--- src/rtl/wide_arith_sequencer.sv ---
// Multi-word add/subtract sequencer driving a shared 16-bit ALU, LSW first with ADC carry chaining.
// Optional signed-overflow output enabled by defining WIDE_ARITH_OVF_EN.
module wide_arith_sequencer #(
    parameter int unsigned WORDS = 4
) (
    input  logic                  iClock,
    input  logic                  iReset,
    input  logic                  iStart,
    input  logic                  iOpSub,
    input  logic [16*WORDS-1:0]   iOperandA,
    input  logic [16*WORDS-1:0]   iOperandB,
    output logic [15:0]           oAluPortA,
    output logic [15:0]           oAluPortB,
    output logic [1:0]            oAluOpcode,
    input  logic [15:0]           iAluAccumulator,
    input  logic                  iAluCarry,
    output logic [16*WORDS-1:0]   oResult,
    output logic                  oCarryOut,
    output logic                  oZero,
    output logic                  oBusy,
    output logic                  oDone
`ifdef WIDE_ARITH_OVF_EN
    ,
    output logic                  oOverflow
`endif
);

    localparam int unsigned WORD_W = 16;
    localparam int unsigned WIDTH  = WORD_W * WORDS;
    localparam int unsigned IDX_W  = $clog2(WORDS);

    localparam logic [1:0] OP_IDLE = 2'b00;
    localparam logic [1:0] OP_ADD  = 2'b01;
    localparam logic [1:0] OP_ADC  = 2'b10;

    localparam logic [IDX_W-1:0] LAST_IDX = IDX_W'(WORDS - 1);

    typedef enum logic [1:0] {
        S_IDLE,
        S_SEED,
        S_ISSUE,
        S_DONE
    } state_t;

    state_t            state;
    logic [IDX_W-1:0]  idx;
    logic [WIDTH-1:0]  a_q;
    logic [WIDTH-1:0]  b_q;

    // Select 16-bit word i of a wide vector.
    function automatic logic [WORD_W-1:0] word_of(input logic [WIDTH-1:0] v,
                                                  input logic [IDX_W-1:0] i);
        word_of = '0;
        for (int unsigned k = 0; k < WORDS; k++) begin
            if (i == IDX_W'(k)) begin
                word_of = v[k*WORD_W +: WORD_W];
            end
        end
    endfunction

    assign oZero = (oResult == '0);

    // Sequencer: ALU port/opcode registers are loaded one cycle ahead of the state that uses them.
    always_ff @(posedge iClock or negedge iReset) begin
        if (!iReset) begin
            state      <= S_IDLE;
            idx        <= '0;
            a_q        <= '0;
            b_q        <= '0;
            oAluPortA  <= '0;
            oAluPortB  <= '0;
            oAluOpcode <= OP_IDLE;
            oResult    <= '0;
            oCarryOut  <= 1'b0;
            oBusy      <= 1'b0;
            oDone      <= 1'b0;
`ifdef WIDE_ARITH_OVF_EN
            oOverflow  <= 1'b0;
`endif
        end else begin
            case (state)
                S_IDLE: begin
                    oDone <= 1'b0;
                    if (iStart) begin
                        a_q   <= iOperandA;
                        b_q   <= iOpSub ? ~iOperandB : iOperandB;
                        idx   <= '0;
                        oBusy <= 1'b1;
                        if (iOpSub) begin
                            // Seed the ALU carry flag with the +1 of two's complement.
                            state      <= S_SEED;
                            oAluPortA  <= 16'hFFFF;
                            oAluPortB  <= 16'h0001;
                            oAluOpcode <= OP_ADD;
                        end else begin
                            state      <= S_ISSUE;
                            oAluPortA  <= iOperandA[WORD_W-1:0];
                            oAluPortB  <= iOperandB[WORD_W-1:0];
                            oAluOpcode <= OP_ADD;
                        end
                    end
                end
                S_SEED: begin
                    state      <= S_ISSUE;
                    oAluPortA  <= word_of(a_q, '0);
                    oAluPortB  <= word_of(b_q, '0);
                    oAluOpcode <= OP_ADC;
                end
                S_ISSUE: begin
                    for (int unsigned k = 0; k < WORDS; k++) begin
                        if (idx == IDX_W'(k)) begin
                            oResult[k*WORD_W +: WORD_W] <= iAluAccumulator;
                        end
                    end
                    if (idx == LAST_IDX) begin
                        state      <= S_DONE;
                        oDone      <= 1'b1;
                        oAluPortA  <= '0;
                        oAluPortB  <= '0;
                        oAluOpcode <= OP_IDLE;
                    end else begin
                        idx        <= idx + IDX_W'(1);
                        oAluPortA  <= word_of(a_q, idx + IDX_W'(1));
                        oAluPortB  <= word_of(b_q, idx + IDX_W'(1));
                        oAluOpcode <= OP_ADC;
                    end
                end
                S_DONE: begin
                    state     <= S_IDLE;
                    oDone     <= 1'b0;
                    oBusy     <= 1'b0;
                    oCarryOut <= iAluCarry;
`ifdef WIDE_ARITH_OVF_EN
                    // Same-sign operands producing an opposite-sign result.
                    oOverflow <= (a_q[WIDTH-1] == b_q[WIDTH-1]) &&
                                 (oResult[WIDTH-1] != a_q[WIDTH-1]);
`endif
                end
                default: begin
                    state <= S_IDLE;
                end
            endcase
        end
    end

endmodule
--- config.mk ---
export PLATFORM = asap7
export DESIGN_NAME = wide_arith_sequencer
export DESIGN_NICKNAME = d
export VERILOG_FILES = /design/src/rtl/wide_arith_sequencer.sv
export SDC_FILE = /design/constraint.sdc
export NUM_CORES = 1
export LEC_CHECK = 0
export BUFFER_PORTS_ARGS = -buffer_cell BUFx2_ASAP7_75t_R
export CORE_MARGIN = 1
export CORE_UTILIZATION = 61
export CORNER = TC
export CTS_BUF_LIST = BUFx16f_ASAP7_75t_R
export DETAILED_ROUTE_END_ITERATION = 10
export GPL_TIMING_DRIVEN = 0
export PLACE_DENSITY = 0.91
export SLEW_MARGIN = 40
export SYNTH_ARGS = -nofsm -noshare
export SYNTH_HDL_FRONTEND = slang
export SYNTH_SLANG_ARGS = --single-unit
--- constraint.sdc ---
# times in ps, capacitances in fF
create_clock -name iClock -period 740 [get_ports iClock]
set_input_delay 74 -clock iClock [delete_from_list [all_inputs] [get_ports iClock]]
set_output_delay 74 -clock iClock [all_outputs]
set_load 5 [all_outputs]
# Yosys cells after proc, flatten, opt, wreduce, memory -nomap -nowiden
# Cells that the tools add are included.
[word_totals]
reg_bits = 233
input_bits = 149
out_inout_bits = 102
[classes]
addsub = 1
eq_ne = 12
n_mux = 31
bitwise = 1
reduce_logical = 19
[op_table]
columns = ["op", "n"]
rows = [
  ["16-bit 2-to-1 mux", 14],
  ["16-bit one-hot mux with 3 select lines", 2],
  ["64-bit logical NOT", 1],
  ["64-bit 2-to-1 mux", 1],
  ["64-bit inverter", 1],
  ["2-bit AND reduction", 9],
  ["2-bit 2-to-1 mux", 7],
  ["2-bit == test (second input constant)", 6],
  ["2-bit one-hot mux with 4 select lines", 1],
  ["2-bit by 1-bit == test with 1-bit output (second input constant)", 3],
  ["2-bit logical NOT", 3],
  ["2-bit inequality test (second input constant)", 3],
  ["2-bit one-hot mux with 3 select lines", 1],
  ["2-bit nonzero test", 3],
  ["1-bit one-hot mux with 2 select lines", 2],
  ["2-bit one-hot mux with 2 select lines", 1],
  ["3-bit AND reduction", 1],
  ["3-bit nonzero test", 1],
  ["2-bit by 1-bit adder with 2-bit output (second input constant)", 1],
  ["1-bit 2-to-1 mux", 2],
  ["2-bit OR reduction", 1],
]

# Depth between registers and ports, before layout
# Gate-level depths: netlist (run 1).
[logic_depth]
depth_word = 8
ltp_mapped = 7
ltp_nobuf = 4

# Worst setup path after synthesis (run 1)
# OpenSTA, ideal clock, no wires.
[synth_path]
kind = "reg2out"
start = "register oResult[10]"
end = "output port oZero"
arrival_ps = 211.9
t_required_ps = 666.0
path_slack_ps = 454.1
stages_incl_launch_ff = 5
n_path_buf = 0
path_cell_list = "DFFASRHQNx1 -> AND4x1 -> AND5x1 -> AND4x1 -> AND4x1"
[synth_via]
elab_chain_cells = 1
[synth_lines]
columns = ["item", "line", "text"]
rows = [
  ["start: declaration", "17", "output logic [16*WORDS-1:0] oResult,"],
  ["start signal: indexed assignment", "112", "oResult[k*WORD_W +: WORD_W] <= iAluAccumulator;"],
  ["64-bit logical NOT", "61", "assign oZero = (oResult == '0);"],
  ["end: declaration", "19", "output logic oZero,"],
]
# No other way between the ends.

# Final worst setup path (run 1)
[layout_path]
start = "register oResult[45]"
end = "output port oZero"
# Same word-level chain as after synthesis.

==> flow_summary.json, run 1 <==
{
  "ctsResizeCount": 0,
  "cts-htree-levels": 1,
  "cts_tree": "done",
  "clock_path_buffers": 3,
  "period_minus_slack_ps": 390,
  "numCtsBuffers": 14,
  "grt_usage_pct": 14.1,
  "synth-async-reset-ratio_pct": 100,
  "die_h_um": 19.1,
  "worstPathMaxFanout": 3,
  "slew_violations": 0,
  "nFillCells": 1320,
  "worstMarginPinSlew_ps": 110,
  "grt_pass1_vias": 12152,
  "num_rows": 62,
  "end_kind": "output pin",
  "yosysTopAreaCell": "DFFASRHQNx1",
  "m4_length_um": 731,
  "final-seq-area_um2": 88.3,
  "setup_viol": 0,
  "ys_ff_latch": 233,
  "antenna_cells": 0,
  "gp_congestion": 0.592,
  "fin_nets": 1834,
  "cts-root-buf": "BUFx16f",
  "syn_inst": 1184,
  "grt_pass1_wl_mm": 6.54,
  "ir_drop_mv": 3.61,
  "clock_skew_ps": 7.30,
  "clock_latency_ps": 68,
  "port_buffers": 249,
  "relSlewSlack_pct": 65.6,
  "yosysWarnings": 1,
  "layout_setup_ws_ps": 350,
  "maxCapViolations": 0,
  "cp.arrival_ps": 316,
  "cp.required_ps": 666,
  "start_util_pct": 62.3,
  "setup.worst_path.class": "reg -> out",
  "coreArea_um2": 285,
  "fmax_mhz": 2570,
  "power_w": 0.00220,
  "routed-via-count": 13144,
  "whs_ps": 8.81,
  "route.detailed.drc": 0,
  "viasPerCell": 7.24,
  "cts.clk_slew.worst_paths_ps": 16,
  "stdcell_count": 1815,
  "hpwlAfterDp_mm": 3.35,
  "drt_iter0_drc": 335,
  "ant_nets": 0,
  "hold_viol": 0,
  "synth_top_cell_area_share_pct": 49.8,
  "dr_wl_m3_mm": 2.12,
  "synth_area_leaders": "DFFASRHQNx1, NAND2x1, OA21x2",
  "min_path_type": "in -> async",
  "wirelength_mm": 4.27,
  "fin_setup_tns_ps": 0,
  "syn_to_final_growth_pct": 22.0,
  "postCtsHoldBufs": 0,
  "syn_area_per_cell_um2": 0.150,
  "rsz0062_at_grt": "false",
  "dr.pass1.iters": 4,
  "synth_cell_types": 40,
  "die_x_um": 19.1,
  "overflow": 0,
  "multi_input_area_um2": 75.1,
  "boundaryPins": 251,
  "drive_gt1_share_pct": 36.5,
  "grt_start_max_net_pins": 64,
  "postCtsSetupBuffers": 0,
  "wl_m2_mm": 1.27,
  "cts_num_sinks": 233,
  "dp_slack_ps": 424,
  "p_per_area_nw_per_um2": 10200,
  "ys_seq_area_share_pct": 49.8,
  "fin_crit_sh_pct": 52.7,
  "synth_ff_type": "DFFASRHQNx1",
  "wire_per_inst_um": 2.35,
  "start_kind": "flip-flop",
  "dieArea_um2": 363,
  "dpl.cell_count": 1793,
  "synthesis.area_um2": 177,
  "leakage_nw": 145,
  "status": "finished clean"
}
[metal layers]
layer / up-vias / part of all wire [%] / GRT usage (%)
M1: 4639 / - / -
M2: 6989 / 30 / 32.3
M3: 1376 / 50 / 29.6
M4: 140 / 17 / 4.17
M5: 0 / 3.5 / 3.07
M6: 0 / 0 / 0
M7: - / 0 / 0
[per-stage QoR]
stage	cell area, µm²	util (%)
2_1_floorplan	188	-
3_3_place_gp	209	73.5
3_5_place_dp	211	74.2
4_1_cts	216	76.0
5_1_grt	216	76.0
6_report	216	76.0
[report_power, final]
group / switching [W] / internal, W / leakage (nW)
clock: 0.000130 / 0.000143 / 8.11
combinational: 0.000600 / 0.000528 / 94.7
sequential: 0.000145 / 0.000655 / 42.0
[Yosys cell counts, types with 12 or more instances]
cell type    instances
AND2x2              48
OA21x2             101
BUFx2               47
XNOR2x2             12
BUFx3               14
XOR2x2              53
DFFASRHQNx1        233
OA211x2             19
NAND2x1            133
BUFx6f              12
AND4x1              17
OR3x1               33
AO21x1             114
INVx1              142
AND3x1              35
NOR2x1              67
[layout by cell type, fill, tap and decap left out, types with 33 or more instances in the layout]
cell / instances
AND2x2: 48
AND3x1: 35
AO21x1: 114
BUFx2: 295
DFFASRHQNx1: 233
INVx1: 143
NAND2x1: 133
NOR2x1: 67
OA21x2: 101
OR3x1: 33
TIEHIx1: 233
XOR2x2: 53
[flip-flops by register name, summed over array words and instances, names as in the netlist, 2 cells and up]
signal / flops
a_q: 64
b_q: 64
idx: 2
oAluOpcode: 2
oAluPortA: 16
oAluPortB: 16
oResult: 64
state: 2
[final cells by class]
type                            count  area share, %
Clock inverter                      7          0.209
Tap cell                          124           1.67
Clock buffer                       15           2.22
Multi-Input combinational cell    723           34.7
Tie cell                          233           4.71
Timing Repair Buffer              253           9.24
Sequential cell                   233           40.8
Inverter                          145           2.95
Buffer                             82           3.51
[worst paths after layout]
kind	from	endpoint	slack [ps]	cells after the start
hold / removal	iReset	oResult[8]	9	1
max in group asynchronous	iReset	a_q[41]	538	4
min in group iClock	iOperandA[19]	a_q[19]	25	2
setup reg to reg	state[1]	oResult[25]	442	4
hold reg to reg	oAluPortB[2]	oAluPortB[2]	57	1
setup / recovery	oResult[45]	oZero	350	5
[worst max-delay path, stage by stage, from the launching register on]
cell and delay (ps):
DFFASRHQNx1 68, AND4x1 44, AND5x1 46, AND4x1 32, AND4x1 28, BUFx2 28
[kinds of logic after synthesis]
| kind of cell | share of synthesized area (%) |
|---|---|
| and+or+nand+nor | 17.9 |
| AOI/OAI and AO/OA | 18.4 |
| DFF | 49.8 |
| buffers and inverters | 7.88 |
| xor gates and xnor gates | 5.97 |
| other | 0.0247 |
No activity file was read; power rests on OpenSTA's default activity.
==> run 2, diff against run 1 <==
--- a/config.mk
+++ b/config.mk
@@ -5,14 +5,15 @@
 export SDC_FILE = /design/constraint.sdc
 export NUM_CORES = 1
 export LEC_CHECK = 0
+export ABC_AREA = 1
 export BUFFER_PORTS_ARGS = -buffer_cell BUFx2_ASAP7_75t_R
 export CORE_MARGIN = 1
-export CORE_UTILIZATION = 61
+export CORE_UTILIZATION = 57
 export CORNER = TC
 export CTS_BUF_LIST = BUFx16f_ASAP7_75t_R
 export DETAILED_ROUTE_END_ITERATION = 10
 export GPL_TIMING_DRIVEN = 0
-export PLACE_DENSITY = 0.91
+export PLACE_DENSITY = 0.86
 export SLEW_MARGIN = 40
 export SYNTH_ARGS = -nofsm -noshare
 export SYNTH_HDL_FRONTEND = slang
==> constraint.sdc (replaced) <==
# times in ps, capacitances in fF
create_clock -name iClock -period 390 [get_ports iClock]
set_input_delay 39 -clock iClock [delete_from_list [all_inputs] [get_ports iClock]]
set_output_delay 39 -clock iClock [all_outputs]
set_load 5 [all_outputs]
==> run 2 against run 1 <==
- clock-buffer cell count is the same
- combinational power grew 110%
- first-iteration DRC count shrank 4.5%
- sequential power grew 85%
- sequential share of layout area shrank 2.3 points
- worst hold slack lost 4.0 ps
- worst setup slack lost 280 ps
- clock skew shrank 0.22 ps
- routed wire length grew 6.3%
- synthesized area grew 3.6%
- critical path type unchanged
==> flow_summary.json, run 2 <==
{
  "hpwlAfterDp_mm": 3.48,
  "die_h_um": 20.0,
  "yosysWarnings": 1,
  "wire_per_inst_um": 2.28,
  "cp.arrival_ps": 276,
  "p_per_area_nw_per_um2": 19000,
  "numCtsBuffers": 14,
  "crit-reg2reg-launch": "state[0]",
  "setup.worst_path.end": "oZero",
  "grt_usage_pct": 13.8,
  "final_common_cell": "BUFx2",
  "die_x_um": 20.0,
  "syn_to_final_growth_pct": 24.8,
  "worstPathMaxFanout": 3,
  "fin_nets": 1999,
  "ff2ff_setup_slack_ps": 98,
  "maxCapViolations": 0,
  "synth_area_leaders": "DFFASRHQNx1, NOR2x1, AO21x1",
  "worstMarginPinSlew_ps": 132,
  "ir_drop_mv": 7.21,
  "relSlewSlack_pct": 58.9,
  "max_stage_delay_ps": 73,
  "holdPathStages": 3,
  "fmax_mhz": 3180,
  "antenna_cells": 0,
  "synthesis.area_um2": 184,
  "start_kind": "flip-flop",
  "boundaryPins": 251,
  "drt_iter0_drc": 320,
  "clock_path_buffers": 3,
  "dieArea_um2": 398,
  "ys_seq_area_share_pct": 48.1,
  "cts_tree": "done",
  "yosysTopAreaCell": "DFFASRHQNx1",
  "rr_endpoint": "a_q[16]",
  "wirelength_mm": 4.54,
  "clock_latency_ps": 69,
  "startpoint": "oResult[37]",
  "grt_pass1_wl_mm": 7.06,
  "use_m3_pct": 29.9,
  "synth_top_cell_area_share_pct": 48.1,
  "layout_common_cells": "BUFx2, NOR2x1, DFFASRHQNx1, TIEHIx1, AO21x1",
  "crit_path_frequent_cell": "NAND2x1",
  "cp_slowest_cell": "DFFASRHQNx1",
  "rr_worst_depth": 7,
  "grt_start_max_net_pins": 67,
  "cts-root-buf": "BUFx16f",
  "hold_viol": 0,
  "ys_ff_latch": 233,
  "drive_gt1_share_pct": 29.2,
  "end_kind": "output pin",
  "slew_violations": 0,
  "min_path_type": "in -> reg",
  "cts.clk_slew.worst_paths_ps": 16,
  "coreArea_um2": 319,
  "status": "finished clean",
  "setup.worst_path.class": "reg -> out",
  "synth_cell_types": 30,
  "fin_crit_sh_pct": 80.7,
  "ctsResizeCount": 0,
  "rsz0062_at_grt": "false",
  "gp_congestion": 0.589,
  "setup_viol": 0,
  "cp.required_ps": 351,
  "routed-via-count": 13769,
  "use_m2_pct": 30.0,
  "period_minus_slack_ps": 315,
  "cts_num_sinks": 233,
  "dr.pass1.iters": 4,
  "synth_ff_type": "DFFASRHQNx1",
  "overflow": 0,
  "grt_pass1_vias": 13075,
  "route.detailed.drc": 0,
  "crit_chain": "NAND2x1, NOR3x1, NAND2x1, NOR2x1, NAND2x1, NOR2x1, BUFx2",
  "syn_area_per_cell_um2": 0.145,
  "synth_most_common_cell": "NOR2x1",
  "ant_nets": 0,
  "leakage_nw": 145,
  "clock_skew_ps": 7.07,
  "viasPerCell": 6.92,
  "synth_common_cells": "NOR2x1, DFFASRHQNx1, AO21x1, INVx1, XOR2x2",
  "grt_use_m4_pct": 4.42,
  "port_buffers": 249,
  "cts-htree-levels": 1,
  "whs_ps": 4.84,
  "start_util_pct": 57.5,
  "power_w": 0.00437,
  "gr-max-usage-layer": "M2",
  "syn_inst": 1267,
  "reg_top3": "a_q (64), b_q (64), oResult (64)",
  "synth-async-reset-ratio_pct": 100,
  "num_rows": 66
}
==> run 2: cell count changes in the layout (fill, tap and decap cells not counted), moves of 17 or more <==
cell / previous run / this run
NOR2x1: 67 / 264
AND2x2: 48 / 9
NAND3x1: 0 / 20
AOI21x1: 7 / 39
OA211x2: 19 / 0
BUFx2: 295 / 384
AND3x1: 35 / 12
OR3x1: 33 / 10
NAND2x1: 133 / 51
OAI21x1: 3 / 53
AO21x1: 114 / 211
AND4x1: 17 / 0
OA21x2: 101 / 15
==> run 2: layer usage <==
metal | wire, µm | part of all wire, % | up-vias
M3 | 2350 | 52 | 1268
M6 | 0 | 0 | 0
M1 | - | - | 4937
M5 | 146 | 3.2 | 0
M2 | 1330 | 29 | 7419
M4 | 713 | 16 | 145
M7 | 0 | 0 | -
==> run 2: logic make-up after synthesis <==
logic type,count (synthesis),share of synthesized area (%)
flops,233,48.1
buf+inv,233,7.19
compound gates,348,19.2
other cells,1,0.0238
simple gates,387,19.9
xor+xnor,65,5.67
==> run 2: layout make-up <==
class / instances / area [µm²]
clock inverters: 9 / 0.831
multi-input cells: 800 / 82.2
well taps: 132 / 3.85
repair buffers: 335 / 26.0
fillers: 1548 / 90.0
plain buffers: 80 / 6.44
flip-flops and latches: 233 / 88.3
inverters: 153 / 6.78
clock buffers: 15 / 4.81
tie cells: 233 / 10.2
==> run 2: how the worst min path moves through the flow <==
| stage | slack (ps) | start | end |
|---|---|---|---|
| after floorplan | 18 | iReset | a_q[0] |
| after global placement | 57 | oDone | oDone |
| after detailed placement | 39 | iReset | oResult[23] |
| after CTS | 4 | iAluCarry | oCarryOut |
| after global routing | 2 | iAluCarry | oCarryOut |
| final | 5 | iAluCarry | oCarryOut |
==> run 2: timing repair <==
item	CTS	global route
hold endpoints to repair	108	0
hold buffers	82	0
setup buffers	0	0
==> run 2: per-stage QoR <==
step                cells  worst slack, ps  setup TNS (ps)  instance area (µm²)  utilization (%)
detailed placement   1884              107               0                  218             68.2
CTS                  1990             75.2               0                  229             71.8
finish               1990             75.1               0                  229             71.8
floorplan            1499              136               0                  194                -
global placement     1880            -85.1          -15388                  216             67.6
global route         1990             63.6               0                  229             71.8
==> run 2: power by group <==
part	total, W	switching (W)	internal (W)
Combinational	0.00236	0.00143	0.000928
Sequential	0.00148	0.000266	0.00121
Clock	0.000530	0.000256	0.000274
==> run 2: worst max-delay path, delay by kind of cell (launching register included) <==
| family | cells | cell delay, ps |
|---|---|---|
| AND/OR/NAND/NOR | 6 | 107 |
| flip-flops | 1 | 73 |
| buffers and inverters | 1 | 28 |
==> run 3, diff against run 2 <==
--- a/config.mk
+++ b/config.mk
@@ -8,12 +8,12 @@
 export ABC_AREA = 1
 export BUFFER_PORTS_ARGS = -buffer_cell BUFx2_ASAP7_75t_R
 export CORE_MARGIN = 1
-export CORE_UTILIZATION = 57
+export CORE_UTILIZATION = 52
 export CORNER = TC
 export CTS_BUF_LIST = BUFx16f_ASAP7_75t_R
 export DETAILED_ROUTE_END_ITERATION = 10
 export GPL_TIMING_DRIVEN = 0
-export PLACE_DENSITY = 0.86
+export PLACE_DENSITY = 0.83
 export SLEW_MARGIN = 40
 export SYNTH_ARGS = -nofsm -noshare
 export SYNTH_HDL_FRONTEND = slang
==> constraint.sdc (replaced) <==
# times in ps, capacitances in fF
create_clock -name iClock -period 260 [get_ports iClock]
set_input_delay 26 -clock iClock [delete_from_list [all_inputs] [get_ports iClock]]
set_output_delay 26 -clock iClock [all_outputs]
set_load 5 [all_outputs]
==> run 3 against run 2 <==
- the run now ends with negative setup slack unresolved
- critical path depth unchanged
- clock skew up 0.73 ps
- first-iteration DRC count down 1.9%
- die area is 8.6% higher
- worst setup slack worse by 100 ps
- global-route usage decreased by 0.52 points
- core utilization fell by 1.7 points
- largest cell class unchanged
- sequential power grew 49%
- sequential share of layout area down 2.4 points
- clock-buffer cell count is the same
==> flow_summary.json, run 3 (synthesis results as in run 2) <==
{
  "status": "finished with violations",
  "failed_checks": "negative setup slack",
  "cts_tree": "done",
  "layout_setup_ws_ps": -26.2,
  "ir_drop_mv": 12.8,
  "gp_congestion": 0.613,
  "cts.clk_slew.worst_paths_ps": 17,
  "cts-htree-levels": 1,
  "p_per_area_nw_per_um2": 28600,
  "dr_wl_m3_mm": 2.53,
  "fmax_mhz": 3490,
  "start_util_pct": 52.7,
  "whs_ps": 1.09,
  "dp_slack_ps": -25.5,
  "dr.pass1.iters": 3,
  "slew_violations": 0,
  "leakage_nw": 166,
  "viasPerCell": 6.78,
  "numCtsBuffers": 14,
  "final_common_cell": "BUFx2",
  "cts_num_sinks": 233,
  "end_kind": "output pin",
  "hold_viol": 0,
  "wire_per_inst_um": 2.26,
  "syn_to_final_growth_pct": 33.1,
  "setup.worst_path.class": "reg -> out",
  "reg_top3": "a_q (64), b_q (64), oResult (64)",
  "worstPathMaxFanout": 3,
  "ant_nets": 0,
  "clock_path_buffers": 3,
  "cp.required_ps": 234,
  "period_minus_slack_ps": 286,
  "m4_length_um": 737,
  "die_h_um": 20.8,
  "coreArea_um2": 349,
  "grt_pass1_vias": 13501,
  "die_x_um": 20.8,
  "wirelength_mm": 4.86,
  "place_area_um2": 218,
  "min_path_type": "in -> reg",
  "port_buffers": 249,
  "fin_crit_sh_pct": 110,
  "dieArea_um2": 433,
  "setup_viol": 1,
  "route.detailed.drc": 0,
  "cp.arrival_ps": 260,
  "maxCapViolations": 0,
  "final_util_pct": 70.1,
  "wl_m2_mm": 1.43,
  "final_area_um2": 245,
  "drive_gt1_share_pct": 35.3,
  "overflow": 0,
  "drt_iter0_drc": 314,
  "rsz0062_at_grt": "true",
  "boundaryPins": 251,
  "relSlewSlack_pct": 46.5,
  "cts-root-buf": "BUFx16f",
  "grt_start_max_net_pins": 65,
  "start_kind": "flip-flop",
  "clock_skew_ps": 7.81,
  "antenna_cells": 0,
  "fin_nets": 2153,
  "hpwlAfterDp_mm": 3.49,
  "clock_latency_ps": 70,
  "nFillCells": 1583,
  "layout_common_cells": "BUFx2, NOR2x1, DFFASRHQNx1, TIEHIx1, AO21x1",
  "grt_usage_pct": 13.3,
  "worstMarginPinSlew_ps": 171,
  "grt_pass1_wl_mm": 7.29,
  "num_rows": 69,
  "routed-via-count": 14584
}
run 3: cell types whose count changed in the layout (fill, tap and decap cells not counted), sizes merged:
cell     change
CKINVDC      -1
INV          +1
BUF        +154
run 3: through the flow:
step	total power [W]	std cells	setup TNS (ps)
final	0.00700	2150	-26.2
after global routing	0.00719	2150	-56.8
after CTS	0.00677	2125	-25.5
after detailed placement	0.00572	1889	-1930
after global placement	0.00567	1886	-44718
after floorplan	0.00501	1499	0
run 3: worst max-delay path: stages (launching register included):
cell and delay [ps]:
DFFASRHQNx1 70, NAND2x1 20, NOR2x1 15, NAND2x1 16
NOR2x1 16, NAND2x1 16, NOR2x1 13, BUFx3 24
run 3: metal layers:
| metal | track usage [%] | part of all wire [%] |
|---|---|---|
| M5 | 2.51 | 3.2 |
| M6 | 0 | 0 |
| M3 | 29.1 | 52 |
| M4 | 4.08 | 15 |
| M2 | 28.7 | 29 |
| M7 | 0 | 0 |
run 3: area by class of cell:
type | count | area, µm² | share of cell area [%]
tie | 233 | 10.2 | 4.16
sequential | 233 | 88.3 | 36.1
timing repair buffer | 490 | 38.3 | 15.6
clock buffer | 15 | 4.81 | 1.97
clock inverter | 9 | 0.642 | 0.262
inverter | 153 | 6.90 | 2.82
buffer | 79 | 8.88 | 3.63
tap | 138 | 4.02 | 1.64
multi-input combinational | 800 | 82.7 | 33.8
run 3: power breakdown:
group	internal (W)	leakage, nW	switching [W]
logic	0.00171	118	0.00228
registers	0.00182	39.9	0.000384
clock network	0.000412	8.34	0.000388
run 3: final timing paths:
kind	start	to	slack (ps)	cells after the start
max	oResult[29]	oZero	-26	7
min reg2reg	oDone	oDone	56	1
max reg2reg	state[0]	oAluPortA[6]	1	8
min in group asynchronous	iReset	oResult[22]	8	4
max in group asynchronous	iReset	a_q[40]	129	5
min	iOperandB[7]	oAluPortB[7]	1	4
run 3: what timing repair did:
item                       CTS  global route
hold endpoints to repair   179             1
cloned                       0             3
setup buffers               32            21
gates resized for setup     68            40
setup endpoints to repair  226           191
hold buffers               181             1
pin swaps                   10            14
